[config.mk]
export PLATFORM = ihp-sg13g2
export DESIGN_NAME = level_sequencer_flat
export DESIGN_NICKNAME = d
export VERILOG_FILES = /design/src/rtl/level_seq_pkg.sv /design/src/rtl/level_sequencer_if.sv /design/src/rtl/level_sequencer_timer.sv /design/src/rtl/level_sequencer.sv /design/src/flat_wrapper.sv
export SDC_FILE = /design/constraint.sdc
export NUM_CORES = 1
export LEC_CHECK = 0
export BUFFER_PORTS_ARGS = -buffer_cell sg13g2_buf_2
export CAP_MARGIN = 20
export CELL_PAD_IN_SITES_DETAIL_PLACEMENT = 0
export CELL_PAD_IN_SITES_GLOBAL_PLACEMENT = 2
export CORE_UTILIZATION = 25
export CTS_CLUSTER_SIZE = 5
export DETAILED_ROUTE_END_ITERATION = 8
export GPL_TIMING_DRIVEN = 0
export PLACE_DENSITY_LB_ADDON = 0.25
export REMOVE_ABC_BUFFERS = 1
export SLEW_MARGIN = 0
export SYNTH_ARGS = -nofsm -noshare
export SYNTH_HDL_FRONTEND = slang
export SYNTH_SLANG_ARGS = --single-unit
[constraint.sdc]
create_clock -name Clk1hz -period 2.5 [get_ports Clk1hz]
set_input_delay 0.375 -clock Clk1hz [delete_from_list [all_inputs] [get_ports Clk1hz]]
set_output_delay 0.375 -clock Clk1hz [all_outputs]
set_load 0.05 [all_outputs]
[src/rtl/level_seq_pkg.sv]
// Shared types, default game constants and the level-dependent pass tolerance
// for the level sequencer.
package level_seq_pkg;

  typedef enum logic [2:0] {
    IDLE,
    PRELIM,
    SHOW,
    ANSWER,
    POST,
    OVER
  } state_e;

  localparam int NUM_LEVELS_DEF  = 16;
  localparam int LEVEL_W_DEF     = 5;
  localparam int DIFF_W_DEF      = 7;
  localparam int PRELIM_SECS_DEF = 3;
  localparam int SHOW_SECS_DEF   = 20;
  localparam int ANSWER_SECS_DEF = 3;
  localparam int POST_SECS_DEF   = 5;
  localparam int TOL_BASE_DEF    = 3;
  localparam int TOL_MIN_DEF     = 1;
  localparam int TOL_STEP_DEF    = 4;
  localparam int LIVES_DEF       = 3;

  // Tolerance shrinks by one every `step` levels and never drops below `floor_v`.
  function automatic int tol_f(input int lvl, input int base, input int floor_v, input int step);
    int reduced;
    reduced = base - (lvl / step);
    return (reduced < floor_v) ? floor_v : reduced;
  endfunction

endpackage

[src/rtl/level_sequencer_if.sv]
// Game-control bundle between the sequencer (slave) and the game logic (master).
interface level_sequencer_if #(
  parameter int LEVEL_W = 5,
  parameter int DIFF_W  = 7
);
  logic               start;
  logic [DIFF_W-1:0]  symCountDiff;
  logic [LEVEL_W-1:0] level;
  logic               levelChng;
  logic               prelimPeriod;
  logic               showPeriod;
  logic               answerPeriod;
  logic               postPeriod;
  logic [2:0]         countDownTime;
  logic [2:0]         livesLeft;
  logic               loss;
  logic               win;

  modport master (
    output start, symCountDiff,
    input  level, levelChng, prelimPeriod, showPeriod, answerPeriod, postPeriod,
    input  countDownTime, livesLeft, loss, win
  );

  modport slave (
    input  start, symCountDiff,
    output level, levelChng, prelimPeriod, showPeriod, answerPeriod, postPeriod,
    output countDownTime, livesLeft, loss, win
  );
endinterface

[src/rtl/level_sequencer_timer.sv]
// Loadable down-counter that stops at zero; done_o flags the last tick of a phase.
module phase_timer #(
  parameter int W = 5
) (
  input  logic         Clk1hz,
  input  logic         reset,
  input  logic         load_i,
  input  logic [W-1:0] load_val_i,
  input  logic         en_i,
  output logic [W-1:0] count_o,
  output logic         done_o
);

  logic [W-1:0] count_q;

  always_ff @(posedge Clk1hz or posedge reset) begin
    if (reset) begin
      count_q <= '0;
    end else if (load_i) begin
      count_q <= load_val_i;
    end else if (en_i && (count_q != '0)) begin
      count_q <= count_q - W'(1);
    end
  end

  assign count_o = count_q;
  assign done_o  = (count_q == '0);

endmodule

[src/rtl/level_sequencer.sv]
// Game phase sequencer: countdown, show, answer and post phases per level, with
// judgement of the player's count error at the end of each level.
module level_sequencer
  import level_seq_pkg::*;
#(
  parameter int NUM_LEVELS  = NUM_LEVELS_DEF,
  parameter int LEVEL_W     = LEVEL_W_DEF,
  parameter int DIFF_W      = DIFF_W_DEF,
  parameter int PRELIM_SECS = PRELIM_SECS_DEF,
  parameter int SHOW_SECS   = SHOW_SECS_DEF,
  parameter int ANSWER_SECS = ANSWER_SECS_DEF,
  parameter int POST_SECS   = POST_SECS_DEF,
  parameter int TOL_BASE    = TOL_BASE_DEF,
  parameter int TOL_MIN     = TOL_MIN_DEF,
  parameter int TOL_STEP    = TOL_STEP_DEF,
  parameter int LIVES       = LIVES_DEF
) (
  input logic                Clk1hz,
  input logic                reset,
  level_sequencer_if.slave   bus
);

  localparam int MAX_AB   = (PRELIM_SECS > SHOW_SECS) ? PRELIM_SECS : SHOW_SECS;
  localparam int MAX_CD   = (ANSWER_SECS > POST_SECS) ? ANSWER_SECS : POST_SECS;
  localparam int MAX_SECS = (MAX_AB > MAX_CD) ? MAX_AB : MAX_CD;
  localparam int TW       = $clog2(MAX_SECS + 1);

  state_e             state_q, state_d;
  logic [LEVEL_W-1:0] level_q, level_d;
  logic [2:0]         lives_q, lives_d;
  logic               loss_q, loss_d;
  logic               win_q, win_d;
  logic               chng_q, chng_d;
  logic               prelim_q, show_q, answer_q, post_q;

  logic               tmr_load;
  logic [TW-1:0]      tmr_val;
  logic               tmr_en;
  logic [TW-1:0]      tmr_count;
  logic               tmr_done;
  logic               pass;

  phase_timer #(.W(TW)) u_timer (
    .Clk1hz     (Clk1hz),
    .reset      (reset),
    .load_i     (tmr_load),
    .load_val_i (tmr_val),
    .en_i       (tmr_en),
    .count_o    (tmr_count),
    .done_o     (tmr_done)
  );

  assign pass = int'(bus.symCountDiff) <
                tol_f(int'(level_q), TOL_BASE, TOL_MIN, TOL_STEP);

  always_comb begin
    state_d  = state_q;
    level_d  = level_q;
    lives_d  = lives_q;
    loss_d   = loss_q;
    win_d    = win_q;
    chng_d   = 1'b0;
    tmr_load = 1'b0;
    tmr_val  = '0;
    tmr_en   = 1'b0;

    case (state_q)
      IDLE, OVER: begin
        if (bus.start) begin
          state_d  = PRELIM;
          level_d  = '0;
          lives_d  = 3'(LIVES);
          loss_d   = 1'b0;
          win_d    = 1'b0;
          tmr_load = 1'b1;
          tmr_val  = TW'(PRELIM_SECS - 1);
        end
      end
      PRELIM: begin
        tmr_en = 1'b1;
        if (tmr_done) begin
          state_d  = SHOW;
          tmr_load = 1'b1;
          tmr_val  = TW'(SHOW_SECS - 1);
        end
      end
      SHOW: begin
        tmr_en = 1'b1;
        if (tmr_done) begin
          state_d  = ANSWER;
          tmr_load = 1'b1;
          tmr_val  = TW'(ANSWER_SECS - 1);
        end
      end
      ANSWER: begin
        tmr_en = 1'b1;
        if (tmr_done) begin
          state_d  = POST;
          tmr_load = 1'b1;
          tmr_val  = TW'(POST_SECS - 1);
        end
      end
      POST: begin
        tmr_en = 1'b1;
        // Final POST tick: the only moment the player's error is looked at.
        if (tmr_done) begin
          if (pass && (level_q == LEVEL_W'(NUM_LEVELS - 1))) begin
            state_d = OVER;
            win_d   = 1'b1;
          end else if (pass) begin
            state_d  = PRELIM;
            level_d  = level_q + LEVEL_W'(1);
            chng_d   = 1'b1;
            tmr_load = 1'b1;
            tmr_val  = TW'(PRELIM_SECS - 1);
          end else if (lives_q > 3'd1) begin
            state_d  = PRELIM;
            lives_d  = lives_q - 3'd1;
            tmr_load = 1'b1;
            tmr_val  = TW'(PRELIM_SECS - 1);
          end else begin
            state_d = OVER;
            lives_d = 3'd0;
            loss_d  = 1'b1;
          end
        end
      end
      default: state_d = IDLE;
    endcase
  end

  // Period flags are registered from the next state so they stay one-hot with state_q.
  always_ff @(posedge Clk1hz or posedge reset) begin
    if (reset) begin
      state_q  <= IDLE;
      level_q  <= '0;
      lives_q  <= 3'(LIVES);
      loss_q   <= 1'b0;
      win_q    <= 1'b0;
      chng_q   <= 1'b0;
      prelim_q <= 1'b0;
      show_q   <= 1'b0;
      answer_q <= 1'b0;
      post_q   <= 1'b0;
    end else begin
      state_q  <= state_d;
      level_q  <= level_d;
      lives_q  <= lives_d;
      loss_q   <= loss_d;
      win_q    <= win_d;
      chng_q   <= chng_d;
      prelim_q <= (state_d == PRELIM);
      show_q   <= (state_d == SHOW);
      answer_q <= (state_d == ANSWER);
      post_q   <= (state_d == POST);
    end
  end

  assign bus.level         = level_q;
  assign bus.levelChng     = chng_q;
  assign bus.prelimPeriod  = prelim_q;
  assign bus.showPeriod    = show_q;
  assign bus.answerPeriod  = answer_q;
  assign bus.postPeriod    = post_q;
  assign bus.countDownTime = (state_q == PRELIM) ? (3'(tmr_count) + 3'd1) : 3'd0;
  assign bus.livesLeft     = lives_q;
  assign bus.loss          = loss_q;
  assign bus.win           = win_q;

endmodule

[src/flat_wrapper.sv]
// flat-port wrapper written by rule: the top's interface ports become plain ports
module level_sequencer_flat import level_seq_pkg::*;
#(
  parameter int NUM_LEVELS  = NUM_LEVELS_DEF,
  parameter int LEVEL_W     = LEVEL_W_DEF,
  parameter int DIFF_W      = DIFF_W_DEF,
  parameter int PRELIM_SECS = PRELIM_SECS_DEF,
  parameter int SHOW_SECS   = SHOW_SECS_DEF,
  parameter int ANSWER_SECS = ANSWER_SECS_DEF,
  parameter int POST_SECS   = POST_SECS_DEF,
  parameter int TOL_BASE    = TOL_BASE_DEF,
  parameter int TOL_MIN     = TOL_MIN_DEF,
  parameter int TOL_STEP    = TOL_STEP_DEF,
  parameter int LIVES       = LIVES_DEF
)
  (Clk1hz, reset, bus_start, bus_symCountDiff, bus_level, bus_levelChng, bus_prelimPeriod, bus_showPeriod, bus_answerPeriod, bus_postPeriod, bus_countDownTime, bus_livesLeft, bus_loss, bus_win);
  level_sequencer_if #(.LEVEL_W(LEVEL_W), .DIFF_W(DIFF_W)) bus_i ();
  input logic Clk1hz;
  input logic reset;
  input wire logic [$bits(bus_i.start)-1:0] bus_start;
  input wire logic [$bits(bus_i.symCountDiff)-1:0] bus_symCountDiff;
  output wire logic [$bits(bus_i.level)-1:0] bus_level;
  output wire logic [$bits(bus_i.levelChng)-1:0] bus_levelChng;
  output wire logic [$bits(bus_i.prelimPeriod)-1:0] bus_prelimPeriod;
  output wire logic [$bits(bus_i.showPeriod)-1:0] bus_showPeriod;
  output wire logic [$bits(bus_i.answerPeriod)-1:0] bus_answerPeriod;
  output wire logic [$bits(bus_i.postPeriod)-1:0] bus_postPeriod;
  output wire logic [$bits(bus_i.countDownTime)-1:0] bus_countDownTime;
  output wire logic [$bits(bus_i.livesLeft)-1:0] bus_livesLeft;
  output wire logic [$bits(bus_i.loss)-1:0] bus_loss;
  output wire logic [$bits(bus_i.win)-1:0] bus_win;
  assign bus_i.start = bus_start;
  assign bus_i.symCountDiff = bus_symCountDiff;
  assign bus_level = bus_i.level;
  assign bus_levelChng = bus_i.levelChng;
  assign bus_prelimPeriod = bus_i.prelimPeriod;
  assign bus_showPeriod = bus_i.showPeriod;
  assign bus_answerPeriod = bus_i.answerPeriod;
  assign bus_postPeriod = bus_i.postPeriod;
  assign bus_countDownTime = bus_i.countDownTime;
  assign bus_livesLeft = bus_i.livesLeft;
  assign bus_loss = bus_i.loss;
  assign bus_win = bus_i.win;
  level_sequencer #(.NUM_LEVELS(NUM_LEVELS), .LEVEL_W(LEVEL_W), .DIFF_W(DIFF_W), .PRELIM_SECS(PRELIM_SECS), .SHOW_SECS(SHOW_SECS), .ANSWER_SECS(ANSWER_SECS), .POST_SECS(POST_SECS), .TOL_BASE(TOL_BASE), .TOL_MIN(TOL_MIN), .TOL_STEP(TOL_STEP), .LIVES(LIVES)) u_core (.Clk1hz(Clk1hz), .reset(reset), .bus(bus_i));
endmodule
==> results of run 1 <==
-- through the flow --
stage                     setup WS, ps  cell area [um^2]  utilization (%)  hold slack [ps]  instances
final                              827              3040             30.1              293        226
after global routing               632              3040             30.1              316        226
after CTS                          788              3040             30.1              296        226
after detailed placement           833              2960             29.4              282        220
after global placement             912              2860             28.3              283        205
after floorplan                   1040              2610                -              289        178
-- where the power goes --
part | internal [uW] | switching, uW | total (uW)
clock | 75.3 | 90.2 | 166
combinational | 227 | 414 | 642
sequential | 645 | 53.4 | 698
-- cells in the final DEF, fill, tap and decap left out, drive strengths merged --
cell,n
inv,11
nand2,14
or4,2
buf,47
and2,9
o21ai,18
nor2b,4
a21o,8
nor2,16
nand2b,8
nand4,2
a22oi,3
a221oi,5
nand3,5
a21oi,22
or2,4
or3,2
xnor2,2
and3,1
nor4,6
nand3b,1
dfrbpq,23
mux2,3
nor3,9
xor2,1
-- registers in the layout, indices dropped and copies added (netlist names), 3 cells and up --
register                cells
u_core.bus.livesLeft        3
u_core.u_timer.count_o      5
u_core.bus.level            5
u_core.state_q              3
-- cells by family (layout without fill, tap and decap cells) --
| kind of cell | after synthesis | in the layout | synth area share, % |
|---|---|---|---|
| AOI/OAI and AO/OA | 56 | 56 | 21.3 |
| xor gates and xnor gates | 3 | 3 | 1.63 |
| buffers and inverters | 18 | 58 | 4.41 |
| DFF | 23 | 23 | 42.1 |
| muxes | 3 | 3 | 2.04 |
| and+or+nand+nor | 83 | 83 | 28.5 |
-- layout make-up --
| cell class | count | area, um^2 | share of cell area, % |
|---|---|---|---|
| repair buffers | 42 | 354 | 11.6 |
| clock buffers | 5 | 72.6 | 2.39 |
| inverters | 10 | 54.4 | 1.79 |
| flip-flops and latches | 23 | 1130 | 37.0 |
| multi-input cells | 145 | 1430 | 47.0 |
| clock inverters | 1 | 5.44 | 0.179 |
-- final timing paths --
check | to
min | u_core.bus.loss
max reg2reg | u_core.bus.livesLeft[1]
min in group asynchronous | u_core.state_q[2]
max | bus_countDownTime[1]
max in group asynchronous | u_core.u_timer.count_o[2]
min reg2reg | u_core.bus.loss
-- layer usage --
layer	global-route usage (%)	vias up
Metal1	-	761
Metal4	0.121	0
Metal5	0	-
Metal2	10.8	675
Metal3	7.41	21
-- worst max-delay path, stage by stage, from the launching register on --
cell      delay, ps
dfrbpq_1        170
buf_1           130
buf_1           180
inv_1           150
nand2_1         170
nor3_1          130
buf_2           170
==> impl_metrics.py, run 1 <==
metrics = {
    "route": {
        "wl_metal4_um": 155,
        "drt.antenna.violating_nets": 0,
        "drt-initial-drc-count": 85,
        "dr_wl_metal3_um": 2790,
        "first_pass_iters": 4,
        "drc": 0,
        "finalWirelength_um": 5930,
        "routed_via_density": 6.45,
        "wl_metal2_um": 2980,
        "vias": 1457,
        "wl_per_cell_um": 26.2,
        "top_layer": "Metal4",
    },
    "logic_synthesis": {
        "synth_sequential_area_ratio_pct": 42.1,
        "synth_seq_cells": 23,
        "yosysMostFrequentCell": "dfrbpq_1",
        "yosysWarnings": 1,
        "synthCells": 186,
        "synth.largest_area_cell": "dfrbpq_1",
        "yosys-top-cells-area": "dfrbpq_1 (42%), a21oi_1 (7.5%), o21ai_1 (6.1%)",
        "synth.avg_cell_area_um2": 14.4,
        "synthTopCellsByCount": "dfrbpq_1 (23), a21oi_1 (22), o21ai_1 (18)",
        "ys.flop_type": "dfrbpq_1",
        "yosys.cell_types.count": 28,
        "synth_top_area_share_pct": 42.1,
        "syn_area_um2": 2670,
    },
    "global_route": {
        "grt_use_total_pct": 4.49,
        "grt_overflow": 0,
        "grt_pass1_vias": 1550,
        "antenna_found_initial": 0,
        "grt_max_degree": 9,
        "grt_pass1_wl_um": 9770,
    },
    "hold_path": {
        "hp-start": "u_core.bus.loss",
        "min_path_type": "flop to flop",
        "worstHoldPathCells": 2,
    },
    "flow_run": {
        "cap_violations": 0,
    },
    "setup_path": {
        "worstSetupStartpoint": "u_core.state_q[2]",
        "rr_startpoint": "u_core.state_q[2]",
        "ff2ff_path_depth": 7,
        "cp.required_ps": 2120,
        "crit_type": "flop to primary output",
        "path_max_fanout": 8,
        "arrival_ps": 1300,
        "cp-start-kind": "flop",
        "endpoint_kind": "primary output",
        "rrSetupSlack_ps": 880,
    },
    "sta": {
        "slew_headroom_pct": 84.9,
        "finClkSkew_ps": 6.21,
        "max_slew.worst_pin.slew_ps": 380,
        "rsz0062_at_grt": "false",
        "tns_ps": 0,
        "post-route-period-util_pct": 66.9,
        "drv_fanout": 0,
        "fin_crit_ps": 1670,
        "max_clock_freq_ghz": 0.598,
        "final_max_slew_viol_count": 0,
        "hold_viol": 0,
        "setup_viol": 0,
    },
    "clock_tree": {
        "worstSkewPairLatency_ps": 190,
        "post-cts-setup-buffers": 0,
        "cts_buffers": 5,
        "postCtsHoldBufs": 0,
        "h-tree-depth": 2,
        "cts_tree": "built",
        "cts_root_buf": "buf_4",
        "path_clk_slew_ps": 50,
        "cts.repair.resized": 0,
        "clockBufferDepth": 2,
        "cts_num_sinks": 23,
    },
    "cells_and_area": {
        "area_growth_pct": 13.8,
        "n_fill_cell": 691,
        "n_antenna_cell": 0,
        "final_nets": 237,
        "drive_above_1_share_pct": 15.5,
    },
    "placed_design": {
        "dpl.hpwl_um": 4580,
        "io_buffers": 27,
        "gp_congestion": 0.480,
    },
    "power_and_ir_drop": {
        "p_leak_uw": 0.450,
        "p_per_area_nw_per_um2": 495,
        "ir_drop_mv": 2.05,
        "total_power_uw": 1510,
    },
    "die": {
        "tap_cells": 0,
        "die_h_um": 138,
        "die-area_um2": 19200,
        "start_util_pct": 26.5,
        "coreArea_um2": 10100,
        "dieWidth_um": 138,
        "num_rows": 26,
        "ios": 28,
    },
    "run_status": {
        "outcome": "completed",
    },
}
Power figures use the tool's default switching activity.
==> run 2, diff against run 1 <==
--- a/config.mk
+++ b/config.mk
@@ -5,6 +5,7 @@
 export SDC_FILE = /design/constraint.sdc
 export NUM_CORES = 1
 export LEC_CHECK = 0
+export ABC_AREA = 1
 export BUFFER_PORTS_ARGS = -buffer_cell sg13g2_buf_2
 export CAP_MARGIN = 20
 export CELL_PAD_IN_SITES_DETAIL_PLACEMENT = 0
==> constraint.sdc (replaced) <==
create_clock -name Clk1hz -period 1.7 [get_ports Clk1hz]
set_input_delay 0.255 -clock Clk1hz [delete_from_list [all_inputs] [get_ports Clk1hz]]
set_output_delay 0.255 -clock Clk1hz [all_outputs]
set_load 0.05 [all_outputs]
==> impl_metrics.py, run 2 <==
metrics = {
    "route": {
        "vias": 1187,
        "drt-initial-drc-count": 46,
        "routed_via_density": 5.47,
        "top_layer": "Metal4",
        "wl_metal2_um": 2560,
        "first_pass_iters": 4,
        "drc": 0,
        "wl_per_cell_um": 21.7,
        "dr_wl_metal3_um": 2130,
        "finalWirelength_um": 4720,
        "drt.antenna.violating_nets": 0,
        "wl_metal4_um": 31,
    },
    "sta": {
        "max_clock_freq_ghz": 0.685,
        "max_slew.worst_pin.slew_ps": 253,
        "finClkSkew_ps": 2.48,
        "slew_headroom_pct": 89.9,
        "fin_ws_ps": 239,
        "timing.hold.ws_ps": 302,
        "drv_fanout": 0,
        "rsz0062_at_grt": "false",
        "post-route-period-util_pct": 85.9,
        "hold_viol": 0,
        "tns_ps": 0,
        "final_max_slew_viol_count": 0,
        "fin_crit_ps": 1460,
        "setup_viol": 0,
    },
    "clock_tree": {
        "clockBufferDepth": 2,
        "worstSkewPairLatency_ps": 190,
        "h-tree-depth": 2,
        "cts_num_sinks": 23,
        "path_clk_slew_ps": 50,
        "cts_buffers": 5,
        "cts_tree": "built",
        "postCtsHoldBufs": 0,
        "cts_root_buf": "buf_4",
    },
    "placed_design": {
        "dpl.hpwl_um": 3770,
        "dp.cells": 210,
        "gp_congestion": 0.472,
        "post-place-ws_ps": 121,
        "io_buffers": 27,
    },
    "hold_path": {
        "min_path_type": "flop to flop",
    },
    "logic_synthesis": {
        "synthTopCellsByCount": "nand2_1 (39), nor2_1 (28), inv_1 (27)",
        "yosysWarnings": 1,
        "syn_area_um2": 2360,
        "synthCells": 179,
        "synth.avg_cell_area_um2": 13.2,
        "synth_sequential_area_ratio_pct": 47.8,
        "yosys-top-cells-area": "dfrbpq_1 (48%), nand2_1 (12%), nor2_1 (8.6%)",
        "synth_top_area_share_pct": 47.8,
        "synth.largest_area_cell": "dfrbpq_1",
        "synth_seq_cells": 23,
        "yosys.cell_types.count": 20,
        "ys.flop_type": "dfrbpq_1",
        "yosysMostFrequentCell": "nand2_1",
    },
    "cells_and_area": {
        "final_nets": 228,
        "n_antenna_cell": 0,
        "multiInputGateArea_um2": 1060,
        "final_common_cell": "nand2_1",
        "drive_above_1_share_pct": 18.9,
        "area_growth_pct": 15.9,
        "n_fill_cell": 653,
        "final_cells": 217,
        "final-seq-area_um2": 1130,
        "final_cell_mix": "nand2_1 (39), nor2_1 (28), inv_1 (28), buf_2 (27), dfrbpq_1 (23)",
    },
    "power_and_ir_drop": {
        "p_int_uw": 1460,
        "switchingPower_uw": 875,
        "p_leak_uw": 0.403,
        "p_per_area_nw_per_um2": 856,
        "seq_power_share_pct": 48.0,
        "switching_share_pct": 37.5,
        "ir_drop_mv": 3.11,
        "combPwrFrac_pct": 42.2,
        "p_clk_share_pct": 9.9,
    },
    "global_route": {
        "grt_pass1_vias": 1252,
        "grt_pass1_wl_um": 7720,
        "grt_max_degree": 9,
        "grt_overflow": 0,
        "antenna_found_initial": 0,
        "grt_use_total_pct": 3.99,
    },
    "setup_path": {
        "arrival_ps": 1540,
        "path_max_fanout": 5,
        "cp-start-kind": "flop",
        "endpoint_kind": "flop",
        "crit_type": "flop to flop",
        "cp.required_ps": 1780,
    },
    "die": {
        "die-area_um2": 17400,
        "tap_cells": 0,
        "dieWidth_um": 132,
        "num_rows": 25,
        "die_h_um": 132,
        "coreArea_um2": 9120,
        "ios": 28,
        "start_util_pct": 25.8,
    },
    "run_status": {
        "outcome": "completed",
    },
    "flow_run": {
        "cap_violations": 0,
    },
}
[run 2: cell count changes after synthesis, moves of 7 or more]
cell | before | now
nor2_1 | 16 | 28
a21oi_1 | 22 | 12
and2_1 | 9 | 0
nand3_1 | 5 | 13
a21o_1 | 8 | 0
o21ai_1 | 18 | 11
inv_1 | 10 | 27
nand2_1 | 14 | 39
[run 2: area by class of cell]
cell class	count	share of cell area [%]
sequential	23	41.3
multi-input combinational	126	39.0
timing repair buffer	32	10.6
inverter	30	6.32
clock buffer	5	2.66
clock inverter	1	0.199
[run 2: per-stage QoR]
step,util (%),cell area [um^2],total power (uW)
after detailed placement,28.8,2630,2110
after global placement,28.5,2600,2120
final,29.9,2730,2340
after floorplan,-,2360,1840
after global routing,29.9,2730,2530
after CTS,29.7,2710,2340
[run 2: critical path, stage by stage, from the launching register on]
cell      delay [ps]
dfrbpq_1         220
nor2_2           110
nand3_1          210
nor3_2           200
nand3_1          240
nand3_1          100
buf_4            120
inv_2             50
nand2_1           40
nand2_1           50
[run 2: cells by family (layout without fill, tap and decap cells)]
logic type | after synthesis | after routing | synth area share (%)
compound gates | 24 | 24 | 9.32
xor+xnor | 2 | 2 | 1.23
buf+inv | 30 | 68 | 7.32
flops | 23 | 23 | 47.8
simple gates | 100 | 100 | 34.3
[run 2: routing by layer]
layer,global-route usage [%],up-vias
Metal3,6.60,6
Metal4,0,0
Metal1,-,665
Metal2,9.73,516
Metal5,0,-
[run 2: power by group through the flow]
stage          Clock [uW]  Combinational [uW]  Sequential [uW]
2_1_floorplan           0                 581             1260
3_5_place_dp            0                 974             1130
3_3_place_gp            0                 985             1130
4_1_cts               240                 980             1120
6_report              230                 985             1120
5_1_grt               266                1120             1140
[run 2: repair_timing]
| action | in CTS | in global routing |
|---|---|---|
| gates resized for setup | 0 | 1 |
| endpoints found under the setup margin | 0 | 7 |
| setup buffers | 0 | 1 |
[run 2: final timing paths]
check | start | to | cells after the start | slack (ps)
max | u_core.u_timer.count_o[0] | u_core.u_timer.count_o[1] | 9 | 240
min | u_core.bus.loss | u_core.bus.loss | 2 | 300
max reg2reg | u_core.u_timer.count_o[0] | u_core.u_timer.count_o[1] | 9 | 240
min reg2reg | u_core.bus.loss | u_core.bus.loss | 2 | 300
max in group asynchronous | reset | u_core.bus.level[2] | 4 | 910
min in group asynchronous | reset | u_core.bus.prelimPeriod | 3 | 470
==> run 3, diff against run 2 <==
--- a/config.mk
+++ b/config.mk
@@ -10,7 +10,7 @@
 export CAP_MARGIN = 20
 export CELL_PAD_IN_SITES_DETAIL_PLACEMENT = 0
 export CELL_PAD_IN_SITES_GLOBAL_PLACEMENT = 2
-export CORE_UTILIZATION = 25
+export CORE_UTILIZATION = 33
 export CTS_CLUSTER_SIZE = 5
 export DETAILED_ROUTE_END_ITERATION = 8
 export GPL_TIMING_DRIVEN = 0
==> constraint.sdc (replaced) <==
create_clock -name Clk1hz -period 1.6 [get_ports Clk1hz]
set_input_delay 0.24 -clock Clk1hz [delete_from_list [all_inputs] [get_ports Clk1hz]]
set_output_delay 0.24 -clock Clk1hz [all_outputs]
set_load 0.05 [all_outputs]
==> impl_metrics.py, run 3 (synthesis gave the netlist of run 2 again) <==
metrics = {
    "die": {
        "dieWidth_um": 119,
        "die-area_um2": 14300,
        "ios": 28,
        "num_rows": 21,
        "start_util_pct": 35.3,
        "die_h_um": 119,
        "coreArea_um2": 6670,
        "tap_cells": 0,
    },
    "sta": {
        "setup_viol": 0,
        "final_max_slew_viol_count": 0,
        "finClkSkew_ps": 4.33,
        "slew_headroom_pct": 90.4,
        "fin_crit_ps": 1450,
        "post-route-period-util_pct": 90.9,
        "max_slew.worst_pin.slew_ps": 241,
        "drv_fanout": 0,
        "max_clock_freq_ghz": 0.687,
        "tns_ps": 0,
        "hold_viol": 0,
        "rsz0062_at_grt": "false",
    },
    "route": {
        "drc": 0,
        "drt.antenna.violating_nets": 0,
        "vias": 1193,
        "first_pass_iters": 4,
        "routed_via_density": 5.42,
        "drt-initial-drc-count": 57,
        "wl_per_cell_um": 20.4,
        "finalWirelength_um": 4490,
    },
    "setup_path": {
        "arrival_ps": 1540,
        "crit_path_frequent_cell": "nand3_1",
        "critPathSlowestCell": "nand3_1",
        "critical_path.top_delay_family": "simple AND/OR/NAND/NOR gates",
        "crit_path_cell_trace": "nor2_2 -> nand3_1 -> nor2_2 -> a21oi_1 -> nand3_1 -> buf_4 -> buf_1 -> nand3_1 -> nand2_1",
        "cp-start-kind": "flop",
        "slowest_delay_ps": 240,
        "path_buf_inv": 2,
        "endpoint_kind": "flop",
        "crit_type": "flop to flop",
        "path_max_fanout": 8,
        "cp.required_ps": 1680,
    },
    "cells_and_area": {
        "final_nets": 231,
        "drive_above_1_share_pct": 19.1,
        "final_cells": 220,
        "final_common_cell": "nand2_1",
        "final_cell_mix": "nand2_1 (39), nor2_1 (28), inv_1 (28), buf_2 (27), dfrbpq_1 (23)",
        "n_antenna_cell": 0,
        "area_growth_pct": 17.1,
    },
    "clock_tree": {
        "path_clk_slew_ps": 50,
        "cts_root_buf": "buf_4",
        "clockBufferDepth": 2,
        "cts_num_sinks": 23,
        "postCtsHoldBufs": 0,
        "cts_tree": "built",
        "cts_buffers": 5,
        "h-tree-depth": 2,
        "worstSkewPairLatency_ps": 190,
    },
    "flow_run": {
        "cap_violations": 0,
    },
    "run_status": {
        "outcome": "completed",
    },
    "global_route": {
        "grt_max_degree": 9,
        "grt_overflow": 0,
        "grt_pass1_vias": 1212,
        "antenna_found_initial": 0,
        "grt_use_total_pct": 4.58,
        "grt_pass1_wl_um": 7240,
    },
    "placed_design": {
        "dpl.hpwl_um": 3550,
        "dp.cells": 210,
        "gp_congestion": 0.442,
        "io_buffers": 27,
    },
    "power_and_ir_drop": {
        "p_leak_uw": 0.250,
        "p_per_area_nw_per_um2": 903,
        "ir_drop_mv": 4.81,
    },
    "hold_path": {
        "min_path_type": "flop to flop",
    },
}
run 3: changes by cell type in the layout (fill, tap and decap cells not counted):
cell,before,now
nor3_2,2,3
nor3_1,4,3
buf_1,4,7
run 3: timing repair:
item / CTS / global route
endpoints found under the hold margin: 0 / 0
resized for setup: 0 / 2
setup endpoints to repair: 0 / 11
setup buffers: 0 / 4
run 3: worst paths after layout:
check,from,to,slack [ps],cells past startpoint
setup / recovery,u_core.u_timer.count_o[0],u_core.u_timer.count_o[0],150,9
hold reg to reg,u_core.bus.loss,u_core.bus.loss,290,2
max in group asynchronous,reset,u_core.bus.livesLeft[0],850,4
min in group asynchronous,reset,u_core.u_timer.count_o[4],440,3
setup reg to reg,u_core.u_timer.count_o[0],u_core.u_timer.count_o[0],150,9
hold / removal,u_core.bus.loss,u_core.bus.loss,290,2
run 3: cell type report:
type	count	area (um^2)
clock buffer	5	72.6
clock inverter	1	5.44
fill	449	3910
inverter	30	172
multi-input combinational	126	1070
sequential	23	1130
timing repair buffer	35	310
run 3: routing by layer:
layer   GRT usage, %  vias to the layer above  wire length, um  share of wire [%]
Metal1             -                      670                -                  -
Metal2          11.6                      517             2550                 57
Metal3          7.24                        6             1910                 43
Metal4             0                        0               27               0.60
Metal5             0                        -                0                  0
run 3: where the power goes:
| part | total, uW | switching [uW] | internal, uW |
|---|---|---|---|
| clock network | 243 | 126 | 117 |
| registers | 1190 | 93.4 | 1100 |
| logic | 1060 | 714 | 346 |
| total | 2490 | 933 | 1560 |
run 3: worst min-delay path, delay by kind of cell (launching register included):
kind	cells	cell delay, ps
AOI/OAI and AO/OA	1	40
and+or+nand+nor	1	30
DFF	1	180
run 3: stage by stage:
stage	util [%]	area (um^2)	hold slack (ps)	total power, uW	worst slack (ps)
after floorplan	-	2360	271	1960	277
after global placement	39.0	2600	273	2220	88.2
after detailed placement	39.4	2630	277	2230	114
after CTS	40.6	2710	291	2470	89.8
after global routing	41.4	2760	316	2670	4.00
final	41.4	2760	286	2490	145
